===== src/rtl/tx_fifo_write_arb_pkg.sv =====
// Shared types and reset values for the tx_fifo write-port arbiter.
// The FSM states, the round-robin grant owner and the counter width helper live here.
package tx_arb_pkg;

  typedef enum logic [1:0] {
    IDLE,
    SEND_BLK,
    SEND_STAT
  } state_t;

  typedef enum logic {
    GNT_BLK,
    GNT_STAT
  } grant_t;

  localparam state_t STATE_RST = IDLE;
  // The STAT reset value makes the first tied request go to the block producer.
  localparam grant_t GRANT_RST = GNT_STAT;

  function automatic int cnt_w(input int n);
    return (n > 1) ? $clog2(n) : 1;
  endfunction

endpackage


===== src/rtl/tx_fifo_write_arb_if.sv =====
// Producer and FIFO-side signals of the write arbiter.
// The master modport is the arbiter's view; the slave modport is the producers' and tx_fifo's view.
interface tx_fifo_write_arb_if #(
  parameter int NUM_BYTES = 8,
  parameter int BYTE_W    = 8
);

  logic                          blk_valid;
  logic [NUM_BYTES*BYTE_W-1:0]   blk_data;
  logic                          blk_ready;
  logic                          stat_valid;
  logic [BYTE_W-1:0]             stat_data;
  logic                          stat_ready;
  logic                          fifo_full;
  logic                          write_enable;
  logic [BYTE_W-1:0]             write_data;
  logic                          busy;

  modport master (
    input  blk_valid, blk_data, stat_valid, stat_data, fifo_full,
    output blk_ready, stat_ready, write_enable, write_data, busy
  );

  modport slave (
    output blk_valid, blk_data, stat_valid, stat_data, fifo_full,
    input  blk_ready, stat_ready, write_enable, write_data, busy
  );

endinterface


===== src/rtl/tx_fifo_write_arb_blk_serializer.sv =====
// Holds one DES block and presents it MSB byte first, one byte per shift.
// The FSM drives load/shift; with neither asserted everything holds.
module blk_serializer
  import tx_arb_pkg::*;
#(
  parameter int NUM_BYTES = 8,
  parameter int BYTE_W    = 8
) (
  input  logic                        clk,
  input  logic                        n_rst,
  input  logic                        load,
  input  logic                        shift,
  input  logic [NUM_BYTES*BYTE_W-1:0] load_data,
  output logic [BYTE_W-1:0]           top_byte,
  output logic                        last_byte
);

  localparam int BLK_W = NUM_BYTES * BYTE_W;
  localparam int CNT_W = cnt_w(NUM_BYTES);

  logic [BLK_W-1:0] shift_q, shift_d;
  logic [CNT_W-1:0] byte_cnt_q, byte_cnt_d;

  // NOTE: every signal written in always_comb gets a default first, so no latch is inferred.
  always_comb begin
    shift_d    = shift_q;
    byte_cnt_d = byte_cnt_q;
    if (load) begin
      shift_d    = load_data;
      byte_cnt_d = '0;
    end else if (shift) begin
      shift_d    = shift_q << BYTE_W;
      byte_cnt_d = byte_cnt_q + CNT_W'(1);
    end
  end

  // NOTE: sequential state uses non-blocking assignments so every flop samples pre-edge values.
  always_ff @(posedge clk or negedge n_rst) begin
    if (!n_rst) begin
      shift_q    <= '0;
      byte_cnt_q <= '0;
    end else begin
      shift_q    <= shift_d;
      byte_cnt_q <= byte_cnt_d;
    end
  end

  assign top_byte  = shift_q[BLK_W-1 -: BYTE_W];
  assign last_byte = (byte_cnt_q == CNT_W'(NUM_BYTES - 1));

endmodule


===== src/rtl/tx_fifo_write_arb.sv =====
// Shares the tx_fifo write port between the DES block producer and the status producer.
// Round-robin grants in IDLE; blocks are sent atomically; every send is followed by one dead IDLE cycle.
module tx_fifo_write_arb
  import tx_arb_pkg::*;
#(
  parameter int NUM_BYTES = 8,
  parameter int BYTE_W    = 8
) (
  input logic                     clk,
  input logic                     n_rst,
  tx_fifo_write_arb_if.master     bus
);

  state_t            state_q, state_d;
  grant_t            last_grant_q, last_grant_d;
  logic              cool_q, cool_d;
  logic [BYTE_W-1:0] stat_q, stat_d;

  logic              blk_ready;
  logic              stat_ready;
  logic              write_enable;
  logic              ser_load;
  logic              ser_shift;
  logic              last_byte;
  logic [BYTE_W-1:0] top_byte;

  blk_serializer #(
    .NUM_BYTES (NUM_BYTES),
    .BYTE_W    (BYTE_W)
  ) u_ser (
    .clk       (clk),
    .n_rst     (n_rst),
    .load      (ser_load),
    .shift     (ser_shift),
    .load_data (bus.blk_data),
    .top_byte  (top_byte),
    .last_byte (last_byte)
  );

  always_comb begin
    state_d      = state_q;
    last_grant_d = last_grant_q;
    cool_d       = 1'b0;
    stat_d       = stat_q;
    blk_ready    = 1'b0;
    stat_ready   = 1'b0;
    write_enable = 1'b0;
    ser_load     = 1'b0;
    ser_shift    = 1'b0;

    unique case (state_q)
      IDLE: begin
        // cool_q marks the mandatory grant-free IDLE cycle right after a send.
        if (!cool_q) begin
          if (bus.blk_valid && (!bus.stat_valid || last_grant_q == GNT_STAT)) begin
            blk_ready    = 1'b1;
            ser_load     = 1'b1;
            last_grant_d = GNT_BLK;
            state_d      = SEND_BLK;
          end else if (bus.stat_valid) begin
            stat_ready   = 1'b1;
            stat_d       = bus.stat_data;
            last_grant_d = GNT_STAT;
            state_d      = SEND_STAT;
          end
        end
      end

      SEND_BLK: begin
        write_enable = !bus.fifo_full;
        if (write_enable) begin
          ser_shift = 1'b1;
          if (last_byte) begin
            state_d = IDLE;
            cool_d  = 1'b1;
          end
        end
      end

      SEND_STAT: begin
        write_enable = !bus.fifo_full;
        if (write_enable) begin
          state_d = IDLE;
          cool_d  = 1'b1;
        end
      end

      default: state_d = IDLE;
    endcase
  end

  // NOTE: async reset returns state to IDLE at once, which drops write_enable without waiting for clk.
  always_ff @(posedge clk or negedge n_rst) begin
    if (!n_rst) begin
      state_q      <= STATE_RST;
      last_grant_q <= GRANT_RST;
      cool_q       <= 1'b0;
      stat_q       <= '0;
    end else begin
      state_q      <= state_d;
      last_grant_q <= last_grant_d;
      cool_q       <= cool_d;
      stat_q       <= stat_d;
    end
  end

  assign bus.blk_ready    = blk_ready;
  assign bus.stat_ready   = stat_ready;
  assign bus.write_enable = write_enable;
  assign bus.write_data   = (state_q == SEND_STAT) ? stat_q : top_byte;
  assign bus.busy         = (state_q != IDLE);

endmodule


===== src/flat_wrapper.sv =====
// flat-port wrapper written by rule: the top's interface ports become plain ports
module tx_fifo_write_arb_flat import tx_arb_pkg::*;
#(
  parameter int NUM_BYTES = 8,
  parameter int BYTE_W    = 8
)
  (clk, n_rst, bus_blk_valid, bus_blk_data, bus_stat_valid, bus_stat_data, bus_fifo_full, bus_blk_ready, bus_stat_ready, bus_write_enable, bus_write_data, bus_busy);
  tx_fifo_write_arb_if #(.NUM_BYTES(NUM_BYTES), .BYTE_W(BYTE_W)) bus_i ();
  input logic clk;
  input logic n_rst;
  input wire logic [$bits(bus_i.blk_valid)-1:0] bus_blk_valid;
  input wire logic [$bits(bus_i.blk_data)-1:0] bus_blk_data;
  input wire logic [$bits(bus_i.stat_valid)-1:0] bus_stat_valid;
  input wire logic [$bits(bus_i.stat_data)-1:0] bus_stat_data;
  input wire logic [$bits(bus_i.fifo_full)-1:0] bus_fifo_full;
  output wire logic [$bits(bus_i.blk_ready)-1:0] bus_blk_ready;
  output wire logic [$bits(bus_i.stat_ready)-1:0] bus_stat_ready;
  output wire logic [$bits(bus_i.write_enable)-1:0] bus_write_enable;
  output wire logic [$bits(bus_i.write_data)-1:0] bus_write_data;
  output wire logic [$bits(bus_i.busy)-1:0] bus_busy;
  assign bus_i.blk_valid = bus_blk_valid;
  assign bus_i.blk_data = bus_blk_data;
  assign bus_i.stat_valid = bus_stat_valid;
  assign bus_i.stat_data = bus_stat_data;
  assign bus_i.fifo_full = bus_fifo_full;
  assign bus_blk_ready = bus_i.blk_ready;
  assign bus_stat_ready = bus_i.stat_ready;
  assign bus_write_enable = bus_i.write_enable;
  assign bus_write_data = bus_i.write_data;
  assign bus_busy = bus_i.busy;
  tx_fifo_write_arb #(.NUM_BYTES(NUM_BYTES), .BYTE_W(BYTE_W)) u_core (.clk(clk), .n_rst(n_rst), .bus(bus_i));
endmodule

===== config.mk =====
export PLATFORM = asap7
export DESIGN_NAME = tx_fifo_write_arb_flat
export DESIGN_NICKNAME = d
export VERILOG_FILES = /design/src/rtl/tx_fifo_write_arb_pkg.sv /design/src/rtl/tx_fifo_write_arb_if.sv /design/src/rtl/tx_fifo_write_arb_blk_serializer.sv /design/src/rtl/tx_fifo_write_arb.sv /design/src/flat_wrapper.sv
export SDC_FILE = /design/constraint.sdc
export NUM_CORES = 1
export LEC_CHECK = 0
export ABC_AREA = 1
export BUFFER_PORTS_ARGS = -buffer_cell BUFx2_ASAP7_75t_R
export CAP_MARGIN = 20
export CORE_MARGIN = 1
export CORE_UTILIZATION = 35
export CORNER = BC
export CTS_BUF_LIST = BUFx4_ASAP7_75t_R
export CTS_CLUSTER_DIAMETER = 30
export CTS_CLUSTER_SIZE = 40
export DETAILED_ROUTE_END_ITERATION = 12
export PLACE_DENSITY = 0.65
export SYNTH_ARGS = -nofsm -noshare
export SYNTH_HDL_FRONTEND = slang
export SYNTH_SLANG_ARGS = --single-unit
export TNS_END_PERCENT = 30

===== constraint.sdc =====
# times in ps, capacitances in fF
create_clock -name clk -period 180 [get_ports clk]
set_input_delay 27 -clock clk [delete_from_list [all_inputs] [get_ports clk]]
set_output_delay 27 -clock clk [all_outputs]
set_load 2 [all_outputs]

==> impl_metrics.env, run 1 <==
export IMPL_outcome="complete, but fails checks"
export IMPL_failed_checks="negative setup slack"
export IMPL_layout_cells_non_filler=904
export IMPL_crit_type="register to primary output"
export IMPL_track_usage_pct=7.22
export IMPL_wl_m3_um=723
export IMPL_diodes=0
export IMPL_fmax_mhz=4760
export IMPL_powerDensity_mw_per_mm2=40100
export IMPL_seq_area_frac_synth_pct=44.9
export IMPL_io_pins=89
export IMPL_htreeDepth=3
export IMPL_worstPathMaxFanout=5
export IMPL_drt_wirelength_per_cell_um=1.61
export IMPL_crit_required_ps=153
export IMPL_cp_depth=6
export IMPL_area_growth_pct=39.9
export IMPL_fin_area_sq_um=93.2
export IMPL_drive_above_1_share_pct=35.7
export IMPL_cp_start_kind="register"
export IMPL_dp_cells=764
export IMPL_maxSlewHeadroom_pct=70.1
export IMPL_swShare_pct=42.6
export IMPL_drtIter0Drc=73
export IMPL_clk_path_buf_depth=2
export IMPL_max_stage_delay_ps=48
export IMPL_period_share_pct=117
export IMPL_endpoint="bus_write_data[1]"
export IMPL_worstHoldPathType="input port to register"
export IMPL_vias=5045
export IMPL_drv_slew=0
export IMPL_leakagePower_nw=50.2
export IMPL_grt_pass1_vias=4969
export IMPL_critical_path_top_delay_family="flip-flops"
export IMPL_grt_first_pass_wirelength_um=2310
export IMPL_cpMaxStageDelayCell="DFFASRHQNx1"
export IMPL_clock_skew_ps=3.24
export IMPL_dpl_hpwl_um=1020
export IMPL_r2r_start="u_core.state_q[0]$_DFFE_PN0P_"
export IMPL_yosys_top_cells_area="DFFASRHQNx1 (45%), NAND2x1 (18%), AOI21x1 (11%)"
export IMPL_power_switching_w=0.00159
export IMPL_ir_drop_mv=8.32
export IMPL_yosysMostFrequentCell="NAND2x1"
export IMPL_grt_max_degree=26
export IMPL_hold_depth=4
export IMPL_cts_tree="done"
export IMPL_power_internal_w=0.00214
export IMPL_die_h_um=15.8
export IMPL_clk_latency_ps=48
export IMPL_final_setup_viol_count=76
export IMPL_postRouteAntennaNets=0
export IMPL_seqPwrFrac_pct=34.6
export IMPL_cts_clk_slew_worst_paths_ps=20
export IMPL_path_cells="INVx2 -> NOR2x2 -> INVx4 -> NOR2x1 -> AO21x1 -> BUFx3"
export IMPL_reg2reg_depth=9
export IMPL_placed_area_sq_um=80.0
export IMPL_ys_async_sr_fraction_pct=100
export IMPL_synth_area_per_cell_sq_um=0.137
export IMPL_period_minus_slack_ps=210
export IMPL_drc=0
export IMPL_rsz0062_at_grt="true"
export IMPL_r2r_slack_ps=-16
export IMPL_gp_congestion=0.568
export IMPL_timing_setup_tns_ps=-898
export IMPL_yosys_warnings=1
export IMPL_worstMarginPinSlew_ps=95.7
export IMPL_fp_dieW_um=15.8
export IMPL_synth_top_cell_area_share_pct=44.9
export IMPL_p_total_w=0.00373
export IMPL_dieArea_sq_um=250
export IMPL_routed_via_density=5.58
export IMPL_crit_start="u_core.state_q[0]$_DFFE_PN0P_"
export IMPL_critPathBufInv=3
export IMPL_hold_violations=0
export IMPL_ys_ff_latch=79
export IMPL_fin_ws_ps=-30.2
export IMPL_wl_m4_um=113
export IMPL_root_buffer="BUFx4"
export IMPL_fin_nets=876
export IMPL_rr_endpoint="u_core.u_ser.shift_q[23]$_DFFE_PN0P_"
export IMPL_crit_arrival_ps=183
export IMPL_yosysTopAreaCell="DFFASRHQNx1"
export IMPL_clock_sinks=79
export IMPL_ys_top_cells_by_count="NAND2x1 (137), DFFASRHQNx1 (79), NOR2x1 (78)"
export IMPL_maxCapViolCount=0
export IMPL_synth_ff_type="DFFASRHQNx1"
export IMPL_power_frac_comb_pct=55.1
export IMPL_firstDrtPassIters=3
export IMPL_rows=50
export IMPL_gr_total_overflow=0
export IMPL_drt_m2_wl_um=578
export IMPL_core_area_sq_um=186
export IMPL_synth_cells=487
export IMPL_cp_end_kind="primary output"
export IMPL_synth_distinct_cells=18
export IMPL_start_util_pct=35.9
export IMPL_synth_cell_area_sq_um=66.7
export IMPL_power_frac_clock_pct=10.2
export IMPL_drt_total_wl_um=1460
export IMPL_port_buffers=88
export IMPL_whs_ps=1.82
export IMPL_num_fill_cells=956
export IMPL_cts_buffers=9
## worst register-to-register path, delay by kind of cell, from the launching register on
kind	cells	stage delay, ps
buffers and inverters	4	74
DFF	1	48
and+or+nand+nor	4	45
AOI/OAI and AO/OA	1	15
## per-layer routing
metal  track usage (%)  share of wire [%]  vias to the layer above
M7                   0                  0                        -
M6                   0                  0                        0
M5                2.31                2.8                        0
M4                2.05                7.8                       49
M3                14.3                 50                      232
M2                16.7                 40                     2748
M1                   -                  -                     2016
## stage by stage
stage / worst slack (ps) / util, %
after global routing: -40.5 / 50.1
after floorplan: 0.547 / -
after detailed placement: -4.17 / 43.0
after global placement: 1.36 / 43.0
final: -30.2 / 50.1
after CTS: -31.6 / 47.9
## placed cells by master, fill, tap and decap left out, drive strengths merged
cell	netlist	final
BUF	23	253
NAND2	140	140
NOR2	80	80
DFFASRHQN	79	79
TIEHI	1	79
INV	67	76
AOI21	61	61
AO21	17	17
OAI21	14	14
OR4	2	2
AND2	1	1
AND3	1	1
MAJ	1	1
## state kept, by name, summed over array words and instances, names as in the netlist
signal,flops
u_core.cool_q,1
u_core.last_grant_q,1
u_core.stat_q,8
u_core.state_q,2
u_core.u_ser.byte_cnt_q,3
u_core.u_ser.shift_q,64
## cell type report
type	count	area [sq um]	area share, %
Clock buffer	9	0.919	0.985
Sequential cell	79	29.9	32.1
Timing Repair inverter	2	0.131	0.141
Timing Repair Buffer	244	21.3	22.8
Multi-Input combinational cell	317	31.0	33.2
Clock inverter	7	0.496	0.532
Tap cell	100	2.92	3.13
Inverter	67	3.12	3.35
Tie cell	79	3.46	3.71
## kinds of logic (layout without fill, tap and decap cells)
logic type	after synthesis	in the layout	share of synthesized area [%]
adders and majority gates	1	1	0.197
AOI/OAI and AO/OA	92	92	15.4
DFF	79	79	44.9
other	1	79	0.0656
and+or+nand+nor	224	224	29.9
buffers and inverters	90	329	9.58
## worst min path at each step
| stage | startpoint | end | slack (ps) |
|---|---|---|---|
| floorplan | n_rst | u_core.last_grant_q$_DFFE_PN1P_ | 1 |
| global placement | u_core.u_ser.shift_q[0]$_DFFE_PN0P_ | u_core.u_ser.shift_q[0]$_DFFE_PN0P_ | 38 |
| detailed placement | u_core.u_ser.shift_q[1]$_DFFE_PN0P_ | u_core.u_ser.shift_q[1]$_DFFE_PN0P_ | 39 |
| CTS | bus_blk_data[8] | u_core.u_ser.shift_q[8]$_DFFE_PN0P_ | 0.02 |
| global route | bus_blk_data[26] | u_core.u_ser.shift_q[26]$_DFFE_PN0P_ | 0.04 |
| finish | bus_blk_data[7] | u_core.u_ser.shift_q[7]$_DFFE_PN0P_ | 2 |
## power by group through the flow
| stage | Clock, W | Sequential, W | Combinational [W] |
|---|---|---|---|
| global route | 0.000409 | 0.00131 | 0.00216 |
| detailed placement | 0 | 0.00132 | 0.00174 |
| floorplan | 0 | 0.00128 | 0.00150 |
| global placement | 0 | 0.00131 | 0.00172 |
| CTS | 0.000390 | 0.00129 | 0.00186 |
| finish | 0.000382 | 0.00129 | 0.00206 |
## what timing repair did
action / in CTS / in global routing
setup buffers: 5 / 10
gates cloned: 2 / 4
setup endpoints to repair: 31 / 79
endpoints found under the hold margin: 93 / 13
hold buffers: 91 / 13
pin swaps: 1 / 36
gates resized for setup: 17 / 44
No activity file was read; power rests on OpenSTA's default activity.
==> run 2: changes to the inputs <==
Settings changed: ABC_AREA 1 to not set.
==> run 2 against run 1 <==
  * The run still ends with negative setup slack unresolved
  * Sequential share of layout area is 5.6 points higher
  * Combinational power is 9% lower
  * Clock skew decreased by 0.61 ps
  * First-iteration DRC count rose to 2.6 times the previous value
  * Critical endpoint is now bus_write_data[5]
==> impl_metrics.env, run 2 <==
export IMPL_placed_area_sq_um=69.3
export IMPL_track_usage_pct=7.17
export IMPL_cpMaxStageDelayCell="DFFASRHQNx1"
export IMPL_reg2reg_depth=6
export IMPL_fin_area_sq_um=79.4
export IMPL_gp_congestion=0.558
export IMPL_synth_ff_type="DFFASRHQNx1"
export IMPL_htreeDepth=3
export IMPL_start_util_pct=35.3
export IMPL_cp_start_kind="register"
export IMPL_drt_wirelength_per_cell_um=1.73
export IMPL_failed_checks="negative setup slack"
export IMPL_io_pins=89
export IMPL_fin_nets=709
export IMPL_port_buffers=88
export IMPL_grt_max_degree=38
export IMPL_clk_path_buf_depth=2
export IMPL_cts_tree="done"
export IMPL_final_setup_viol_count=76
export IMPL_leakagePower_nw=35.6
export IMPL_r2r_start="u_core.state_q[1]$_DFFE_PN0P_"
export IMPL_synth_distinct_cells=25
export IMPL_worstPathMaxFanout=8
export IMPL_synth_cells=357
export IMPL_crit_arrival_ps=183
export IMPL_r2r_slack_ps=-15
export IMPL_maxSlewHeadroom_pct=75.8
export IMPL_area_growth_pct=39.2
export IMPL_period_minus_slack_ps=210
export IMPL_postRouteAntennaNets=0
export IMPL_ys_ff_latch=79
export IMPL_cts_buffers=9
export IMPL_fin_util_pct=49.1
export IMPL_synth_area_per_cell_sq_um=0.160
export IMPL_rsz0062_at_grt="true"
export IMPL_worstMarginPinSlew_ps=77.3
export IMPL_die_h_um=14.8
export IMPL_largest_register="u_core.u_ser.shift_q"
export IMPL_dieArea_sq_um=218
export IMPL_synth_cell_area_sq_um=57.1
export IMPL_grt_first_pass_wirelength_um=1960
export IMPL_diodes=0
export IMPL_root_buffer="BUFx4"
export IMPL_largest_reg_flops=64
export IMPL_clk_latency_ps=48
export IMPL_yosysMostFrequentCell="DFFASRHQNx1"
export IMPL_drv_slew=0
export IMPL_max_stage_delay_ps=46
export IMPL_drtIter0Drc=191
export IMPL_worstHoldPathType="input port to register"
export IMPL_routed_via_density=6.03
export IMPL_hold_violations=0
export IMPL_fmax_mhz=4770
export IMPL_p_total_w=0.00358
export IMPL_vias=4411
export IMPL_clock_sinks=79
export IMPL_seq_area_frac_synth_pct=52.5
export IMPL_drt_total_wl_um=1260
export IMPL_crit_path_frequent_cell="BUFx3"
export IMPL_ir_drop_mv=9.87
export IMPL_reg_largest_list="u_core.u_ser.shift_q: 64 flops, u_core.stat_q: 8 flops, u_core.u_ser.byte_cnt_q: 3 flops"
export IMPL_synth_top_cell_area_share_pct=52.5
export IMPL_path_cells="BUFx3 -> INVx4 -> BUFx6f -> AND3x1 -> AOI21x1 -> BUFx3"
export IMPL_layout_cells_most_common="BUFx2"
export IMPL_mostFrequentLayoutCells="BUFx2 (161), DFFASRHQNx1 (79), TIEHIx1 (79), INVx1 (59)"
export IMPL_yosysTopAreaCell="DFFASRHQNx1"
export IMPL_firstDrtPassIters=4
export IMPL_core_area_sq_um=162
export IMPL_crit_type="register to primary output"
export IMPL_fin_ws_ps=-29.5
export IMPL_cts_clk_slew_worst_paths_ps=18
export IMPL_drive_above_1_share_pct=48.0
export IMPL_yosys_top_cells_area="DFFASRHQNx1 (52%), AO221x2 (14%), NOR2x1 (8.3%)"
export IMPL_whs_ps=3.76
export IMPL_critPathBufInv=4
export IMPL_rr_endpoint="u_core.u_ser.shift_q[15]$_DFFE_PN0P_"
export IMPL_crit_required_ps=153
export IMPL_pre_cts_slack_ps=0.139
export IMPL_critical_path_top_delay_family="buffers and inverters"
export IMPL_powerDensity_mw_per_mm2=45100
export IMPL_cp_depth=6
export IMPL_outcome="complete, but fails checks"
export IMPL_crit_start="u_core.state_q[1]$_DFFE_PN0P_"
export IMPL_grt_pass1_vias=4188
export IMPL_gr_total_overflow=0
export IMPL_maxCapViolCount=0
export IMPL_dpl_hpwl_um=871
export IMPL_ys_top_cells_by_count="DFFASRHQNx1 (79), INVx1 (61), NOR2x1 (54)"
export IMPL_period_share_pct=116
export IMPL_clock_skew_ps=2.63
export IMPL_drc=0
export IMPL_fp_dieW_um=14.8
export IMPL_cp_end_kind="primary output"
export IMPL_endpoint="bus_write_data[5]"
export IMPL_rows=47
export IMPL_ys_async_sr_fraction_pct=100
export IMPL_yosys_warnings=1
==> run 2: logic make-up (layout without fill, tap and decap cells) <==
family	count (synthesis)	count (layout)	synth area share, %
AND/OR/NAND/NOR	97	97	15.2
AO/OA/AOI/OAI	91	91	21.8
flip-flops	79	79	52.5
XOR/XNOR	2	2	0.562
buffers and inverters	87	289	9.96
other	1	79	0.0766
==> run 2: per-layer routing <==
layer / routed length [um] / up-vias / GRT usage, % / share of wire (%)
M1: - / 1697 / - / -
M2: 453 / 2372 / 16.2 / 36
M3: 615 / 295 / 14.0 / 49
M4: 160 / 47 / 3.14 / 13
M5: 34 / 0 / 1.81 / 2.7
M6: 0 / 0 / 0 / 0
M7: 0 / - / 0 / 0
==> run 2: through the flow <==
step	TNS (ps)	instances
4_1_cts	-331	716
3_3_place_gp	0	615
2_1_floorplan	-278	435
6_report	-850	731
5_1_grt	-1211	731
3_5_place_dp	0	615
==> run 2: layout make-up <==
| type | instances | area (sq um) |
|---|---|---|
| clock buffers | 9 | 0.919 |
| repair buffers | 212 | 17.4 |
| clock inverters | 7 | 0.481 |
| inverters | 61 | 2.73 |
| fillers | 798 | 82.3 |
| multi-input cells | 190 | 21.8 |
| well taps | 94 | 2.74 |
| flip-flops and latches | 79 | 29.9 |
| tie cells | 79 | 3.46 |
==> run 2: report_power, final <==
group / internal, W / switching, W
logic: 0.00104 / 0.000832
registers: 0.00109 / 0.000236
clock network: 0.000136 / 0.000237
==> run 2: worst min path at each step <==
stage,from,to,slack [ps],cells past startpoint
finish,bus_stat_data[0],u_core.stat_q[0]$_DFFE_PN0P_,4,3
global route,bus_stat_data[2],u_core.stat_q[2]$_DFFE_PN0P_,0.5,3
CTS,bus_blk_data[6],u_core.u_ser.shift_q[6]$_DFFE_PN0P_,0.2,3
detailed placement,n_rst,u_core.stat_q[3]$_DFFE_PN0P_,31,1
global placement,n_rst,u_core.stat_q[3]$_DFFE_PN0P_,31,1
floorplan,n_rst,u_core.last_grant_q$_DFFE_PN1P_,1,0
==> run 2: repair_timing <==
item,CTS,global route
pin swaps,2,5
setup buffers,8,6
hold endpoints to repair,84,8
cloned,0,2
hold buffers,77,8
setup endpoints to repair,22,76
resized for setup,17,19
==> run 2: tightest hold or removal path: cells and delay by family <==
kind,cells,cell delay (ps)
compound gates,1,16
buf+inv,2,22
==> run 3: changes to the inputs <==
Settings changed: ABC_AREA set to 1, CORE_ASPECT_RATIO set to 1.4, SKIP_CTS_REPAIR_TIMING set to 1.
==> run 3 against run 2 <==
  * The flow finishes with violations (negative hold slack, negative setup slack)
  * First-iteration DRC count fell by 58%
  * Total power rose by 2.9%
  * Clock-buffer cell count did not move
  * Die area rose by 15%
  * Flip-flop and latch count did not move
  * Critical path type unchanged
  * Critical endpoint is now bus_write_data[2]
==> impl_metrics.env, run 3 (synthesis results as in run 1) <==
export IMPL_vias=4945
export IMPL_reg2reg_depth=9
export IMPL_powerDensity_mw_per_mm2=39300
export IMPL_crit_start="u_core.state_q[1]$_DFFE_PN0P_"
export IMPL_fin_nets=880
export IMPL_clock_sinks=79
export IMPL_drc=0
export IMPL_placed_area_sq_um=80.2
export IMPL_clock_skew_ps=3.25
export IMPL_worstHoldPathType="input port to asynchronous set/reset pin"
export IMPL_mostFrequentLayoutCells="BUFx2 (186), NAND2x1 (129), DFFASRHQNx1 (79), TIEHIx1 (79), NOR2x1 (75)"
export IMPL_worstPathMaxFanout=6
export IMPL_clk_latency_ps=48
export IMPL_drive_above_1_share_pct=35.7
export IMPL_outcome="complete, but fails checks"
export IMPL_start_util_pct=35.4
export IMPL_cts_tree="done"
export IMPL_track_usage_pct=6.77
export IMPL_layout_cells_non_filler=927
export IMPL_area_growth_pct=40.5
export IMPL_io_pins=89
export IMPL_cp_start_kind="register"
export IMPL_cts_buffers=9
export IMPL_crit_required_ps=153
export IMPL_diodes=0
export IMPL_maxCapViolCount=0
export IMPL_rr_endpoint="u_core.u_ser.shift_q[53]$_DFFE_PN0P_"
export IMPL_cp_end_kind="primary output"
export IMPL_whs_ps=-0.574
export IMPL_r2r_slack_ps=-18
export IMPL_drt_wirelength_per_cell_um=1.57
export IMPL_die_h_um=18.3
export IMPL_fin_area_sq_um=93.7
export IMPL_layout_cells_most_common="BUFx2"
export IMPL_hold_violations=1
export IMPL_leakagePower_nw=50.0
export IMPL_dpl_hpwl_um=1040
export IMPL_drv_slew=0
export IMPL_drtIter0Drc=80
export IMPL_ir_drop_mv=7.01
export IMPL_drt_total_wl_um=1450
export IMPL_timing_setup_tns_ps=-961
export IMPL_failed_checks="negative hold slack, negative setup slack"
export IMPL_postRouteAntennaNets=0
export IMPL_r2r_start="u_core.state_q[0]$_DFFE_PN0P_"
export IMPL_gr_total_overflow=0
export IMPL_path_cells="BUFx6f -> NOR2x2 -> INVx4 -> NOR2x1 -> AO21x1 -> BUFx3"
export IMPL_endpoint="bus_write_data[2]"
export IMPL_maxSlewHeadroom_pct=69.3
export IMPL_largest_register="u_core.u_ser.shift_q"
export IMPL_routed_via_density=5.33
export IMPL_crit_type="register to primary output"
export IMPL_grt_max_degree=26
export IMPL_dp_cells=782
export IMPL_reg_largest_list="u_core.u_ser.shift_q: 64 flops, u_core.stat_q: 8 flops, u_core.u_ser.byte_cnt_q: 3 flops"
export IMPL_final_setup_viol_count=70
export IMPL_fmax_mhz=4780
export IMPL_pre_cts_slack_ps=-1.50
export IMPL_grt_pass1_vias=4456
export IMPL_clk_path_buf_depth=2
export IMPL_max_stage_delay_ps=44
export IMPL_worstMarginPinSlew_ps=98.2
export IMPL_port_buffers=88
export IMPL_cpMaxStageDelayCell="DFFASRHQNx1"
export IMPL_largest_reg_flops=64
export IMPL_root_buffer="BUFx4"
export IMPL_crit_arrival_ps=182
export IMPL_dieArea_sq_um=250
export IMPL_htreeDepth=3
export IMPL_rsz0062_at_grt="true"
export IMPL_period_minus_slack_ps=209
export IMPL_period_share_pct=116
export IMPL_firstDrtPassIters=3
export IMPL_gp_congestion=0.544
export IMPL_rows=60
export IMPL_grt_first_pass_wirelength_um=2130
export IMPL_fp_dieW_um=13.7
export IMPL_fin_ws_ps=-29.3
export IMPL_cts_clk_slew_worst_paths_ps=20
export IMPL_core_area_sq_um=188
==> run 3: layout make-up <==
type	count	area (sq um)
flip-flops and latches	79	29.9
tie cells	79	3.46
multi-input cells	317	30.9
fillers	987	94.4
repair inverters	2	0.131
repair buffers	248	21.3
inverters	67	3.11
clock buffers	9	0.919
well taps	120	3.50
clock inverters	6	0.365
==> run 3: critical path: cells and delay by family, from the launching register on <==
kind / cells / cell delay (ps)
AO/OA/AOI/OAI: 1 / 17
buffers and inverters: 3 / 44
flip-flops: 1 / 44
AND/OR/NAND/NOR: 2 / 25
==> run 3: worst min-delay path by stage <==
stage,from,endpoint,slack [ps],cells after the start
after floorplan,n_rst,u_core.last_grant_q$_DFFE_PN1P_,1,0
after global placement,u_core.u_ser.shift_q[1]$_DFFE_PN0P_,u_core.u_ser.shift_q[1]$_DFFE_PN0P_,38,1
after detailed placement,u_core.u_ser.shift_q[0]$_DFFE_PN0P_,u_core.u_ser.shift_q[0]$_DFFE_PN0P_,39,1
after CTS,bus_blk_data[13],u_core.u_ser.shift_q[13]$_DFFE_PN0P_,-13,3
after global routing,bus_blk_data[38],u_core.u_ser.shift_q[38]$_DFFE_PN0P_,-0.3,4
final,n_rst,u_core.u_ser.shift_q[20]$_DFFE_PN0P_,-0.6,2
==> run 3: routing by layer <==
| layer | GRT usage [%] | wire (um) |
|---|---|---|
| M3 | 14.1 | 805 |
| M5 | 2.91 | 59 |
| M2 | 14.0 | 495 |
| M6 | 0 | 0 |
| M4 | 2.12 | 94 |
| M7 | 0 | 0 |
==> run 3: where the power goes <==
part / internal, W / switching [W]
combinational: 0.000918 / 0.00111
clock: 0.000131 / 0.000231
sequential: 0.00107 / 0.000224
total: 0.00212 / 0.00156
==> run 3: through the flow <==
step	util, %	total power, W
after floorplan	-	0.00278
after global placement	42.7	0.00301
after detailed placement	42.7	0.00303
after CTS	43.3	0.00339
after global routing	49.8	0.00384
final	49.8	0.00368
